File: src/rtl/activation_inverse_if.sv
// ---------------------------------------------------------------------------
// activation_inverse_if
//
// Bundles the table-write port, the request handshake and the response
// handshake of activation_inverse.
//
//   wr_en / wr_addr / wr_data   table write strobe, entry index 0..16, value
//   req_valid / req_ready       request handshake, a_value is the operand
//   rsp_valid / rsp_ready       response handshake
//   z_value                     recovered pre-activation value (signed)
//   rsp_clamp                   operand fell outside the table range
//
// Modports:
//   master - the side issuing requests and table writes
//   slave  - the activation_inverse block
// ---------------------------------------------------------------------------
interface activation_inverse_if;
    logic              wr_en;
    logic [4:0]        wr_addr;
    logic signed [7:0] wr_data;

    logic              req_valid;
    logic              req_ready;
    logic signed [7:0] a_value;

    logic              rsp_valid;
    logic              rsp_ready;
    logic signed [7:0] z_value;
    logic              rsp_clamp;

    modport master (
        output wr_en, wr_addr, wr_data,
        output req_valid, a_value,
        output rsp_ready,
        input  req_ready, rsp_valid, z_value, rsp_clamp
    );

    modport slave (
        input  wr_en, wr_addr, wr_data,
        input  req_valid, a_value,
        input  rsp_ready,
        output req_ready, rsp_valid, z_value, rsp_clamp
    );
endinterface

File: src/rtl/activation_inverse.sv
// ---------------------------------------------------------------------------
// activation_inverse
//
// Inverts a monotonic activation function given as a 17-point piecewise-
// linear table. Entry T[s] is the activation at z = s*16-128 (s = 0..15),
// T[16] is the activation at z = +127. For an activation value a the block
// finds the segment s with T[s] <= a < T[s+1] by a 4-step binary search,
// then interpolates the 4-bit fraction inside the segment with a 4-step
// restoring divider. Operands outside [T[0], T[16]) saturate to -128/+127
// and raise rsp_clamp.
//
// Ports:
//   clk  - single clock, rising edge
//   rst  - asynchronous, active-low reset (aborts any operation and
//          restores the identity table)
//   bus  - activation_inverse_if.slave (table writes, request, response)
//
// Timing (edges counted from the accept edge):
//   normal path : 1 range check + 4 search + 4 divide -> rsp_valid at 9
//   clamp path  : 1 range check + 1 hand-off          -> rsp_valid at 2
// ---------------------------------------------------------------------------
module activation_inverse (
    input  logic                  clk,
    input  logic                  rst,
    activation_inverse_if.slave   bus
);

    typedef enum logic [1:0] {
        IDLE    = 2'd0,
        SEARCH  = 2'd1,
        DIVIDE  = 2'd2,
        RESPOND = 2'd3
    } state_t;

    state_t            state;
    state_t            state_nxt;

    // Breakpoint table and working registers.
    logic signed [7:0] tbl [0:16];
    logic signed [7:0] a_reg;
    logic [3:0]        s_idx;
    logic [3:0]        quot;
    logic [9:0]        rem;
    logic [2:0]        step;
    logic              clamp_hit;
    logic signed [7:0] z_reg;
    logic              clamp_reg;

    // Segment index and 4-bit fraction map onto z = s*16 - 128 + frac.
    // s*16 + frac is simply {s, frac}; subtracting 128 flips its MSB.
    function automatic logic signed [7:0] seg_to_z(input logic [3:0] seg,
                                                   input logic [3:0] frac);
        return $signed({~seg[3], seg[2:0], frac});
    endfunction

    // ---------------------------------------------------------------------
    // Search datapath
    // ---------------------------------------------------------------------
    logic [1:0]        bit_idx;
    logic [3:0]        trial;
    logic signed [7:0] t_trial;
    logic              trial_hit;
    logic [3:0]        s_srch;
    logic signed [7:0] t_first;
    logic signed [7:0] t_last;
    logic              below_range;
    logic              above_range;
    logic signed [7:0] t_seg;
    logic signed [8:0] num_diff;

    always_comb begin
        // Search step 1..4 tests bit 3..0 of the segment index.
        bit_idx     = 2'(3'd4 - step);
        trial       = s_idx | (4'd1 << bit_idx);
        t_trial     = tbl[{1'b0, trial}];
        trial_hit   = (t_trial <= a_reg);
        s_srch      = trial_hit ? trial : s_idx;

        t_first     = tbl[0];
        t_last      = tbl[16];
        below_range = (a_reg < t_first);
        above_range = (a_reg >= t_last);

        // Numerator seeded from the segment the final search step settles on.
        t_seg       = tbl[{1'b0, s_srch}];
        num_diff    = {a_reg[7], a_reg} - {t_seg[7], t_seg};
    end

    // ---------------------------------------------------------------------
    // Divide datapath
    // ---------------------------------------------------------------------
    logic [4:0]        idx_hi;
    logic signed [7:0] t_lo;
    logic signed [7:0] t_hi;
    logic signed [8:0] den_diff;
    logic [9:0]        den_ext;
    logic [9:0]        rem_sh;
    logic              qbit;
    logic [9:0]        rem_nxt;
    logic [3:0]        quot_nxt;

    always_comb begin
        idx_hi   = {1'b0, s_idx} + 5'd1;
        t_lo     = tbl[{1'b0, s_idx}];
        t_hi     = tbl[idx_hi];
        // Non-negative for a monotonic table; at least 1 whenever the
        // operand lies strictly inside the table range.
        den_diff = {t_hi[7], t_hi} - {t_lo[7], t_lo};
        den_ext  = {1'b0, den_diff};

        // Remainder stays below the denominator (< 256), so the shifted
        // value fits 10 bits.
        rem_sh   = rem << 1;
        qbit     = (rem_sh >= den_ext);
        rem_nxt  = qbit ? (rem_sh - den_ext) : rem_sh;
        quot_nxt = {quot[2:0], qbit};
    end

    // ---------------------------------------------------------------------
    // FSM state register
    // ---------------------------------------------------------------------
    always_ff @(posedge clk or negedge rst) begin
        if (!rst) begin
            state <= IDLE;
        end else begin
            state <= state_nxt;
        end
    end

    // ---------------------------------------------------------------------
    // FSM next state and handshake outputs
    // ---------------------------------------------------------------------
    always_comb begin
        state_nxt     = state;
        bus.req_ready = 1'b0;
        bus.rsp_valid = 1'b0;

        unique case (state)
            IDLE: begin
                bus.req_ready = 1'b1;
                if (bus.req_valid) begin
                    state_nxt = SEARCH;
                end
            end

            SEARCH: begin
                // Step 0 is the range check. A clamped operand spends one
                // more cycle here before the response is presented.
                if (step != 3'd0) begin
                    if (clamp_hit) begin
                        state_nxt = RESPOND;
                    end else if (step == 3'd4) begin
                        state_nxt = DIVIDE;
                    end
                end
            end

            DIVIDE: begin
                if (step == 3'd3) begin
                    state_nxt = RESPOND;
                end
            end

            RESPOND: begin
                bus.rsp_valid = 1'b1;
                // Returning to IDLE first keeps a new request from being
                // accepted on the same edge that consumes this response.
                if (bus.rsp_ready) begin
                    state_nxt = IDLE;
                end
            end

            default: begin
                state_nxt = IDLE;
            end
        endcase
    end

    // ---------------------------------------------------------------------
    // Table and datapath registers
    // ---------------------------------------------------------------------
    always_ff @(posedge clk or negedge rst) begin
        if (!rst) begin
            // Identity table: T[s] = s*16-128, T[16] = 127.
            for (int i = 0; i < 16; i++) begin
                tbl[i] <= 8'(i * 16 - 128);
            end
            tbl[16]   <= 8'sh7F;
            a_reg     <= '0;
            s_idx     <= '0;
            quot      <= '0;
            rem       <= '0;
            step      <= '0;
            clamp_hit <= 1'b0;
            z_reg     <= '0;
            clamp_reg <= 1'b0;
        end else begin
            unique case (state)
                IDLE: begin
                    if (bus.wr_en && (bus.wr_addr <= 5'd16)) begin
                        tbl[bus.wr_addr] <= bus.wr_data;
                    end
                    if (bus.req_valid) begin
                        a_reg     <= bus.a_value;
                        s_idx     <= '0;
                        quot      <= '0;
                        step      <= '0;
                        clamp_hit <= 1'b0;
                    end
                end

                SEARCH: begin
                    if (step == 3'd0) begin
                        if (below_range) begin
                            z_reg     <= 8'sh80;
                            clamp_reg <= 1'b1;
                            clamp_hit <= 1'b1;
                        end else if (above_range) begin
                            z_reg     <= 8'sh7F;
                            clamp_reg <= 1'b1;
                            clamp_hit <= 1'b1;
                        end
                        step <= 3'd1;
                    end else if (!clamp_hit) begin
                        s_idx <= s_srch;
                        if (step == 3'd4) begin
                            rem  <= {1'b0, num_diff};
                            step <= '0;
                        end else begin
                            step <= step + 3'd1;
                        end
                    end
                end

                DIVIDE: begin
                    rem  <= rem_nxt;
                    quot <= quot_nxt;
                    if (step == 3'd3) begin
                        z_reg     <= seg_to_z(s_idx, quot_nxt);
                        clamp_reg <= 1'b0;
                        step      <= '0;
                    end else begin
                        step <= step + 3'd1;
                    end
                end

                RESPOND: begin
                    // Result registers hold until the response is consumed.
                end

                default: begin
                end
            endcase
        end
    end

    assign bus.z_value   = z_reg;
    assign bus.rsp_clamp = clamp_reg;

endmodule

File: src/flat_wrapper.sv
// flat-port wrapper written by rule: the top's interface ports become plain ports
module activation_inverse_flat 
  (clk, rst, bus_wr_en, bus_wr_addr, bus_wr_data, bus_req_valid, bus_a_value, bus_rsp_ready, bus_req_ready, bus_rsp_valid, bus_z_value, bus_rsp_clamp);
  activation_inverse_if bus_i ();
  input  logic clk;
  input  logic rst;
  input wire logic [$bits(bus_i.wr_en)-1:0] bus_wr_en;
  input wire logic [$bits(bus_i.wr_addr)-1:0] bus_wr_addr;
  input wire logic [$bits(bus_i.wr_data)-1:0] bus_wr_data;
  input wire logic [$bits(bus_i.req_valid)-1:0] bus_req_valid;
  input wire logic [$bits(bus_i.a_value)-1:0] bus_a_value;
  input wire logic [$bits(bus_i.rsp_ready)-1:0] bus_rsp_ready;
  output wire logic [$bits(bus_i.req_ready)-1:0] bus_req_ready;
  output wire logic [$bits(bus_i.rsp_valid)-1:0] bus_rsp_valid;
  output wire logic [$bits(bus_i.z_value)-1:0] bus_z_value;
  output wire logic [$bits(bus_i.rsp_clamp)-1:0] bus_rsp_clamp;
  assign bus_i.wr_en = bus_wr_en;
  assign bus_i.wr_addr = bus_wr_addr;
  assign bus_i.wr_data = bus_wr_data;
  assign bus_i.req_valid = bus_req_valid;
  assign bus_i.a_value = bus_a_value;
  assign bus_i.rsp_ready = bus_rsp_ready;
  assign bus_req_ready = bus_i.req_ready;
  assign bus_rsp_valid = bus_i.rsp_valid;
  assign bus_z_value = bus_i.z_value;
  assign bus_rsp_clamp = bus_i.rsp_clamp;
  activation_inverse u_core (.clk(clk), .rst(rst), .bus(bus_i));
endmodule
File: config.mk
export PLATFORM = ihp-sg13g2
export DESIGN_NAME = activation_inverse_flat
export DESIGN_NICKNAME = d
export VERILOG_FILES = /design/src/rtl/activation_inverse_if.sv /design/src/rtl/activation_inverse.sv /design/src/flat_wrapper.sv
export SDC_FILE = /design/constraint.sdc
export NUM_CORES = 1
export LEC_CHECK = 0
export ABC_CLOCK_PERIOD_IN_PS = 7150
export BUFFER_PORTS_ARGS = -buffer_cell sg13g2_buf_2
export CORE_MARGIN = 22
export CORE_UTILIZATION = 50
export CTS_CLUSTER_DIAMETER = 200
export DETAILED_ROUTE_END_ITERATION = 10
export GPL_ROUTABILITY_DRIVEN = 0
export PLACE_DENSITY = 0.65
export SYNTH_ARGS = -nofsm -noshare
export SYNTH_HDL_FRONTEND = slang
export SYNTH_SLANG_ARGS = --single-unit
File: constraint.sdc
create_clock -name clk -period 7.15 [get_ports clk]
set_input_delay 0.3575 -clock clk [delete_from_list [all_inputs] [get_ports clk]]
set_output_delay 0.3575 -clock clk [all_outputs]
set_load 0.01 [all_outputs]
==> impl_metrics.py, run 1 <==
metrics = {
    "timing": {
        "finalHoldViolations": 0,
        "drv_fanout": 1,
        "finalSetupTns_ns": 0,
        "max_freq_mhz": 198,
        "post-route-min-period_ns": 5.04,
        "relSlewSlack_pct": 69.9,
        "finalClockSkew_ns": 0.0308,
        "rsz0062_at_grt": "no",
        "period_share_pct": 70.5,
        "worst_slack_ns": 2.11,
        "slew_violations": 0,
        "tightest_slew_ns": 0.754,
        "setup_viol": 0,
    },
    "route": {
        "viasPerCell": 7.74,
        "num_vias": 13217,
        "wl_per_cell_um": 38.6,
        "drc": 0,
        "drt_iter0_drc": 1154,
        "drtPass1Iterations": 5,
        "drt-total-wl_um": 65900,
        "final_antenna_net_count": 0,
    },
    "final_layout": {
        "top_register": "u_core.tbl",
        "largest_register_ffs": 120,
        "reg.largest.list": "u_core.tbl (120), u_core.rem (9)",
        "diodes": 0,
        "area_growth_pct": 1.97,
        "nNetsFinal": 1720,
        "drive_above_1_share_pct": 6.21,
    },
    "floorplanning": {
        "start_util_pct": 50.8,
        "chipHeight_um": 274,
        "coreArea_um2": 52000,
        "io_pins": 37,
        "tapCellCount": 0,
        "die_w_um": 274,
        "placement_rows": 60,
        "dieArea_um2": 75000,
    },
    "yosys": {
        "yosys_warnings": 1,
        "synth.distinct_cells": 39,
        "synth-seq-cells": 175,
        "netlist_area_um2": 26400,
        "synth.yosys.seq_area_share_pct": 32.4,
        "synth.avg_cell_area_um2": 15.4,
        "syn_inst": 1720,
        "synth_nets": 1746,
    },
    "run_status": {
        "violations": "max-fanout violations",
        "status": "finished with violations",
    },
    "critical_path": {
        "cpPeakStageDelay_ns": 0.37,
        "crit_slowest_cell": "a21oi_1",
        "reg2reg_depth": 26,
        "crit_fanout": 8,
        "end_kind": "register",
        "cp_common_cell": "buf_1",
        "critPathKind": "register to register",
        "path_buf_inv": 7,
        "crit_family": "compound AO/OA/AOI/OAI gates",
        "required_ns": 7.41,
        "worst_ep_arrival_time_ns": 5.30,
        "critical_path_depth": 26,
        "start_kind": "register",
    },
    "clock_network": {
        "clk_pin_slew_ns": 0.03,
        "tritoncts": "done",
        "h-tree-depth": 5,
        "cts.sinks": 175,
        "clk_latency_ns": 0.39,
        "post-cts-setup-buffer-count": 0,
        "ctsHoldBuffers": 0,
        "postCtsResizedCells": 0,
        "cts_root_buffer": "buf_8",
        "clk_path_buf_depth": 3,
        "cts_made_buffers": 49,
    },
    "placement": {
        "portBuffers": 36,
        "dp_hpwl_um": 52200,
        "pre_cts_slack_ns": 2.25,
    },
    "hold_path": {
        "min_path_type": "primary input to register",
        "whs_path_depth": 2,
    },
    "grt": {
        "grt_max_degree": 17,
        "antenna_found_initial": 0,
        "grt_pass1_vias": 12811,
        "grt_pass1_wl_um": 97900,
        "gr-total-overflow": 0,
        "grt_util_all_layers_pct": 11.3,
    },
    "pwr": {
        "peakVddDrop_mv": 5.42,
        "power.density_nw_per_um2": 232,
        "p_leak_nw": 1710,
        "fin_total_pwr_mw": 6.25,
    },
    "flow_run": {
        "maxCapViolations": 0,
    },
}
-- power breakdown --
part	internal (mW)	total, mW	switching [mW]
registers	1.63	1.85	0.213
logic	1.57	3.38	1.81
clock network	0.671	1.02	0.346
total	3.87	6.25	2.37
-- logic make-up after synthesis --
family	synth area share (%)
AO/OA/AOI/OAI	15.0
XOR/XNOR	1.81
buffers and inverters	12.2
flip-flops	32.4
multiplexers	21.2
AND/OR/NAND/NOR	17.3
-- through the flow --
step | instances | hold slack, ns | util [%] | instance area (um2)
after floorplan | 1720 | 0.263 | - | 26400
after global placement | 1643 | 0.278 | 48.8 | 25400
after detailed placement | 1643 | 0.277 | 48.8 | 25400
after CTS | 1707 | 0.111 | 51.8 | 27000
after global routing | 1707 | 0.0384 | 51.8 | 27000
final | 1707 | 0.121 | 51.8 | 27000
-- path summary, 6_finish.rpt --
check                                 startpoint                    end  slack, ns
min in group asynchronous                    rst         u_core.tbl[31]       0.18
max in group asynchronous                    rst        u_core.tbl[121]       5.66
max                              u_core.s_idx[2]          u_core.rem[5]       2.11
min                                bus_rsp_ready        u_core.state[1]       0.12
max reg2reg                      u_core.s_idx[2]          u_core.rem[5]       2.11
min reg2reg                u_core.bus.z_value[7]  u_core.bus.z_value[7]       0.28
-- layout by cell type (no fill, tap or decap), types with 4 or more instances in the layout --
master    count
nand3b_1     15
or3_1        13
buf_16       16
dfrbpq_1    175
nor2_2        5
mux2_1      130
mux4_1       85
and2_1       27
nand4_1       9
nor4_1        9
xnor2_1      28
a21o_1       23
inv_1       125
or4_1         6
buf_2        36
or2_1        25
buf_1       167
o21ai_1     155
nor3_1       32
nor3_2        4
buf_8        33
xor2_1        5
a22oi_1      50
a21oi_1      92
nor2_1       89
nand3_1      42
nor2b_1      31
nand2b_1     40
and4_1        6
a221oi_1     59
and3_1        7
nand2_1     156
-- synth_stat cells, drive strengths merged --
| library cell | n | area [um2] |
|---|---|---|
| and2 | 27 | 245 |
| nand3b | 15 | 191 |
| mux4 | 85 | 3240 |
| inv | 113 | 621 |
| nand2 | 158 | 1150 |
| nor2b | 33 | 307 |
| nor4 | 10 | 120 |
| a21o | 23 | 292 |
| a221oi | 59 | 856 |
| nor2 | 94 | 700 |
| nand3 | 42 | 381 |
| xor2 | 5 | 72.6 |
| nand4 | 9 | 98.0 |
| nor3 | 36 | 356 |
| nand2b | 41 | 377 |
| or2 | 25 | 227 |
| or3 | 13 | 165 |
| and3 | 7 | 88.9 |
| or4 | 6 | 87.1 |
| o21ai | 155 | 1410 |
| a22oi | 50 | 542 |
| xnor2 | 28 | 406 |
| and4 | 6 | 87.1 |
| a21oi | 95 | 878 |
| mux2 | 130 | 2360 |
| dfrbpq | 175 | 8570 |
| buf | 280 | 2600 |
-- layout make-up --
class                   instances  area [um2]
repair buffers                203        1540
fillers                      2939       25100
multi-input cells            1152       14600
clock inverters                15        81.6
flip-flops and latches        175        8570
inverters                     113         621
clock buffers                  49        1500
-- layer usage --
metal   routed length [um]  part of all wire, %  GRT usage, %
Metal4                4880                  7.4         0.661
Metal3               31900                   48          19.7
Metal2               28700                   44          25.4
Metal5                 449                 0.68        0.0499
Note: power is estimated with default switching activity, not from simulation.
==> run 2: changes to the inputs <==
- ABC_CLOCK_PERIOD_IN_PS: 7150 -> 4500
- PLACE_DENSITY: 0.65 -> 0.68
- clock period: 7.15 -> 4.5 ns (I/O delays scaled with it)
==> run 2 against run 1 <==
Compared with the run above: the flow still finishes with violations (max-fanout violations); total power up 62%; hold slack worse by 0.084 ns; clock power up 58%; final cell count up 2.5%; critical path depth down 4; global-route usage up 0.31 points; register-to-register slack worse by 1.9 ns; clock skew down 0.017 ns; core utilization up 0.89 points; sequential cell count unchanged; largest cell class unchanged.
==> impl_metrics.py, run 2 (synthesis gave the netlist of run 1 again) <==
metrics = {
    "pwr": {
        "p_leak_nw": 1690,
        "peakVddDrop_mv": 7.84,
        "power.density_nw_per_um2": 368,
    },
    "grt": {
        "grt_pass1_vias": 12937,
        "grt_max_degree": 17,
        "grt_pass1_wl_um": 100000,
        "gr-total-overflow": 0,
        "antenna_found_initial": 0,
        "grt_util_all_layers_pct": 11.6,
    },
    "timing": {
        "period_share_pct": 95.5,
        "finalClockSkew_ns": 0.0136,
        "relSlewSlack_pct": 70.1,
        "tightest_slew_ns": 0.751,
        "drv_fanout": 1,
        "rsz0062_at_grt": "no",
        "setup_viol": 0,
        "finalHoldViolations": 0,
        "finalSetupTns_ns": 0,
        "holdWs_ns": 0.0363,
        "slew_violations": 0,
        "post-route-min-period_ns": 4.30,
        "max_freq_mhz": 233,
    },
    "final_layout": {
        "top_register": "u_core.tbl",
        "reg.largest.list": "u_core.tbl (120), u_core.rem (9)",
        "final_core_util_pct": 52.7,
        "fillCellCount": 2903,
        "layout_commonest_cell": "buf_1",
        "diodes": 0,
        "area_growth_pct": 3.73,
        "final_cell_mix": "buf_1, dfrbpq_1, nand2_1, o21ai_1, mux2_1",
        "largest_register_ffs": 120,
        "nNetsFinal": 1762,
        "drive_above_1_share_pct": 7.38,
    },
    "flow_run": {
        "maxCapViolations": 0,
    },
    "placement": {
        "dp_hpwl_um": 54200,
        "portBuffers": 36,
    },
    "run_status": {
        "status": "finished with violations",
        "violations": "max-fanout violations",
    },
    "route": {
        "drc": 0,
        "metal3WireLength_um": 32900,
        "final_antenna_net_count": 0,
        "viasPerCell": 7.70,
        "num_vias": 13472,
        "drt_iter0_drc": 1246,
        "dr_wl_metal4_um": 5410,
        "metal2_length_um": 29700,
        "drt-total-wl_um": 68200,
        "wl_per_cell_um": 39.0,
        "drtPass1Iterations": 5,
    },
    "floorplanning": {
        "tapCellCount": 0,
        "placement_rows": 60,
        "start_util_pct": 50.8,
        "dieArea_um2": 75000,
        "io_pins": 37,
        "chipHeight_um": 274,
        "coreArea_um2": 52000,
        "die_w_um": 274,
    },
    "clock_network": {
        "h-tree-depth": 5,
        "clk_pin_slew_ns": 0.03,
        "clk_latency_ns": 0.39,
        "clk_path_buf_depth": 3,
        "cts.sinks": 175,
        "cts_made_buffers": 49,
        "cts_root_buffer": "buf_8",
        "tritoncts": "done",
    },
    "critical_path": {
        "start_kind": "register",
        "required_ns": 4.74,
        "crit_fanout": 8,
        "critPathKind": "register to register",
        "end_kind": "register",
        "worst_ep_arrival_time_ns": 4.53,
    },
    "hold_path": {
        "min_path_type": "primary input to register",
    },
}
-- run 2: cell count changes in the layout (fill, tap and decap cells not counted), sizes merged --
| cell | before | now |
|---|---|---|
| buf | 252 | 286 |
| dlygate4sd3 | 0 | 8 |
-- run 2: path summary, 6_finish.rpt --
check	start	cells after the start	slack, ns	to
setup / recovery	u_core.s_idx[0]	22	0.20	u_core.rem[7]
max in group asynchronous	rst	6	3.24	u_core.tbl[30]
setup reg to reg	u_core.s_idx[0]	22	0.20	u_core.rem[7]
hold reg to reg	u_core.tbl[126]	2	0.29	u_core.tbl[126]
hold / removal	bus_wr_data[5]	2	0.04	u_core.tbl[117]
min in group asynchronous	rst	2	0.28	u_core.tbl[122]
-- run 2: layout make-up --
class,count,area [um2],share of cell area (%)
inverters,113,621,2.26
multi-input cells,1152,14600,53.4
clock inverters,15,81.6,0.298
repair buffers,245,1990,7.27
flip-flops and latches,175,8570,31.3
clock buffers,49,1500,5.49
-- run 2: repair_timing --
item                                    in CTS  in global routing
endpoints found under the setup margin       0                  8
gates resized for setup                      0                  2
hold buffers                                 3                  5
endpoints found under the hold margin        3                  5
setup buffers                                0                  5
-- run 2: routing by layer --
| layer | global-route usage [%] | vias up | part of all wire [%] |
|---|---|---|---|
| Metal3 | 20.3 | 762 | 48 |
| Metal4 | 0.325 | 26 | 7.9 |
| Metal2 | 26.5 | 6452 | 44 |
| Metal5 | 0 | - | 0.26 |
| Metal1 | - | 6232 | - |
-- run 2: worst max-delay path: stages, from the launching register on --
cell	delay (ns)
dfrbpq_1	0.24
buf_1	0.22
buf_1	0.27
buf_1	0.33
a21oi_1	0.10
or3_1	0.21
a22oi_1	0.12
nand4_1	0.13
a221oi_1	0.13
or2_1	0.20
a21o_1	0.28
buf_1	0.24
buf_1	0.20
mux2_1	0.19
a221oi_1	0.27
a221oi_1	0.14
a21oi_1	0.13
nand2_1	0.08
o21ai_1	0.14
a221oi_1	0.15
nor2_1	0.17
o21ai_1	0.10
a221oi_1	0.10
-- run 2: through the flow --
stage / worst slack, ns / instance area [um2] / cells / total power [mW]
after global routing: 0.00432 / 27400 / 1749 / 10.6
after detailed placement: 0.0836 / 25600 / 1672 / 8.30
final: 0.204 / 27400 / 1749 / 10.1
after global placement: 0.120 / 25600 / 1672 / 8.22
after floorplan: 1.07 / 26400 / 1720 / 7.29
after CTS: 0.0616 / 27300 / 1739 / 9.92
-- run 2: power breakdown --
part	internal [mW]	switching, mW
logic	2.58	2.98
registers	2.59	0.336
clock network	1.07	0.539
total	6.24	3.86
==> run 3: changes to the inputs <==
- ABC_AREA: default -> 1
==> run 3 against run 2 <==
Compared with the run above: via count up 5.6%; non-clock buffer count up 8; synthesized area down 8.4%; core utilization is 0.32 points lower; highest routed layer unchanged; largest power group unchanged; critical endpoint unchanged; the run still ends with max-fanout violations unresolved; clock skew fell by 0.0038 ns; register-to-register slack better by 0.25 ns; final cell count grew 14%; largest cell class unchanged; count of clock-buffer cells in the layout unchanged; routed wire length shrank 6.4%; setup slack improved by 0.25 ns.
==> impl_metrics.py, run 3 <==
metrics = {
    "critical_path": {
        "end_kind": "register",
        "cpPeakStageDelay_ns": 0.33,
        "critPathKind": "register to register",
        "required_ns": 4.76,
        "start_kind": "register",
        "crit_slowest_cell": "buf_1",
        "worst_ep_arrival_time_ns": 4.31,
        "crit_fanout": 8,
    },
    "pwr": {
        "switching_power_mw": 3.38,
        "pwr-share-seq_pct": 33.5,
        "switching_share_pct": 40.2,
        "combPwrFrac_pct": 47.3,
        "pwr-share-clk_pct": 19.1,
        "power.density_nw_per_um2": 334,
        "internal_power_mw": 5.04,
        "p_leak_nw": 1550,
        "fin_total_pwr_mw": 8.43,
        "peakVddDrop_mv": 8.57,
    },
    "timing": {
        "period_share_pct": 90.0,
        "holdWs_ns": 0.0244,
        "setup_viol": 0,
        "finalSetupTns_ns": 0,
        "slew_violations": 0,
        "drv_fanout": 1,
        "finalClockSkew_ns": 0.00975,
        "relSlewSlack_pct": 74.0,
        "max_freq_mhz": 247,
        "finalHoldViolations": 0,
        "tightest_slew_ns": 0.652,
        "post-route-min-period_ns": 4.05,
        "rsz0062_at_grt": "no",
    },
    "clock_network": {
        "cts.sinks": 175,
        "clk_pin_slew_ns": 0.03,
        "cts_root_buffer": "buf_8",
        "clk_latency_ns": 0.39,
        "clk_path_buf_depth": 3,
        "cts_made_buffers": 49,
        "h-tree-depth": 5,
        "tritoncts": "done",
        "postCtsResizedCells": 0,
    },
    "route": {
        "drc": 0,
        "final_antenna_net_count": 0,
        "wl_per_cell_um": 31.9,
        "drtPass1Iterations": 5,
        "drt-total-wl_um": 63800,
        "num_vias": 14221,
        "viasPerCell": 7.11,
        "drt_iter0_drc": 1219,
    },
    "floorplanning": {
        "tapCellCount": 0,
        "coreArea_um2": 48200,
        "dieArea_um2": 69800,
        "die_w_um": 264,
        "io_pins": 37,
        "start_util_pct": 50.3,
        "placement_rows": 58,
        "chipHeight_um": 264,
    },
    "grt": {
        "gr-usage-metal4_pct": 1.25,
        "grt.busiest_layer": "Metal2",
        "gr-total-overflow": 0,
        "grt_util_all_layers_pct": 12.0,
        "antenna_found_initial": 0,
        "gr-usage-metal2_pct": 27.3,
        "grt_pass1_vias": 13481,
        "grt_max_degree": 17,
        "use_metal3_pct": 20.1,
        "grt_pass1_wl_um": 96100,
    },
    "hold_path": {
        "min_path_type": "primary input to register",
    },
    "yosys": {
        "netlist_area_um2": 24200,
        "syn_inst": 1910,
        "synth-seq-cells": 175,
        "synth_top_area_share_pct": 35.4,
        "ys_top_cells_by_area": "dfrbpq_1, nand3_1, nand2_1, o21ai_1, a21oi_1",
        "synth.top_cells.by_count": "nand2_1, nand3_1, o21ai_1",
        "synth.avg_cell_area_um2": 12.7,
        "yosys.area.top_type": "dfrbpq_1",
        "synth_nets": 1936,
        "yosys_warnings": 1,
        "synth.yosys.seq_area_share_pct": 35.4,
        "yosysMostFrequentCell": "nand2_1",
        "ys_dominant_reg_cell": "dfrbpq_1",
        "synth.distinct_cells": 36,
    },
    "final_layout": {
        "nNetsFinal": 2012,
        "top_register": "u_core.tbl",
        "final_cell_mix": "nand2_1, nand3_1, o21ai_1, buf_1, inv_1",
        "area_growth_pct": 4.21,
        "largest_register_ffs": 120,
        "drive_above_1_share_pct": 7.80,
        "final_core_util_pct": 52.4,
        "reg.largest.list": "u_core.tbl (120), u_core.rem (9)",
        "layout_commonest_cell": "nand2_1",
        "diodes": 0,
        "fillCellCount": 2877,
    },
    "run_status": {
        "status": "finished with violations",
        "violations": "max-fanout violations",
    },
    "placement": {
        "dp_hpwl_um": 50500,
        "portBuffers": 36,
    },
    "flow_run": {
        "maxCapViolations": 0,
    },
}
run 3: changes by cell type in the layout (fill, tap and decap cells not counted), moves of 23 or more:
cell	before	now
buf_1	180	208
nand2_1	156	328
or2_1	25	2
inv_1	125	176
nand3_1	42	276
nor2_1	89	52
mux4_1	85	0
a21oi_1	91	132
o21ai_1	155	251
a22oi_1	50	104
mux2_1	130	0
a221oi_1	59	15
nand2_2	2	35
run 3: path summary, 6_finish.rpt:
check / from / endpoint / slack (ns) / cells after the start
setup / recovery: u_core.s_idx[1] / u_core.rem[7] / 0.45 / 30
min in group asynchronous: rst / u_core.bus.z_value[0] / 0.14 / 1
hold / removal: bus_a_value[2] / u_core.a_reg[2] / 0.02 / 3
setup reg to reg: u_core.s_idx[1] / u_core.rem[7] / 0.45 / 30
max in group asynchronous: rst / u_core.tbl[47] / 3.27 / 5
hold reg to reg: u_core.t_last[0] / u_core.t_last[0] / 0.29 / 2
run 3: cell type report:
class / count / area (um2) / share of cell area [%]
inverters: 173 / 1030 / 4.10
clock inverters: 15 / 81.6 / 0.323
repair buffers: 253 / 1970 / 7.80
clock buffers: 49 / 1500 / 5.96
flip-flops and latches: 175 / 8570 / 34.0
multi-input cells: 1334 / 12100 / 47.9
run 3: worst max-delay path, delay by kind of cell (launching register included):
kind / cells / cell delay (ns)
AND/OR/NAND/NOR: 16 / 1.53
buffers and inverters: 5 / 0.94
AO/OA/AOI/OAI: 6 / 0.81
XOR/XNOR: 3 / 0.42
flip-flops: 1 / 0.24
run 3: repair_timing:
item / in CTS / in global routing
setup buffers: 0 / 0
endpoints found under the setup margin: 0 / 0
hold endpoints to repair: 7 / 0
hold buffers: 7 / 0
run 3: power groups by stage:
stage          Sequential (mW)  Combinational, mW  Clock [mW]
2_1_floorplan             2.66               3.48           0
3_3_place_gp              2.84               3.77           0
3_5_place_dp              2.84               3.85           0
4_1_cts                   2.82               3.88        1.61
5_1_grt                   2.85               4.37        1.68
6_report                  2.83               3.99        1.61
run 3: metrics by stage:
stage / instances / cell area, um2 / setup WS [ns]
CTS: 1999 / 25200 / 0.599
global placement: 1928 / 23500 / 0.690
finish: 1999 / 25200 / 0.450
floorplan: 1910 / 24200 / 1.65
global route: 1999 / 25200 / 0.221
detailed placement: 1928 / 23500 / 0.626
run 3: layer usage:
metal   part of all wire, %  vias to the layer above  wire length [um]
Metal3                   47                      818             30100
Metal4                  9.8                       42              6280
Metal2                   42                     6677             27000
Metal1                    -                     6684                 -
Metal5                 0.69                        -               443
run 3: logic make-up (layout without fill, tap and decap cells):
logic type | after synthesis | in the layout | synth area share [%]
buf+inv | 401 | 490 | 14.7
simple gates | 788 | 788 | 27.4
flops | 175 | 175 | 35.4
xor+xnor | 31 | 31 | 1.86
compound gates | 515 | 515 | 20.6
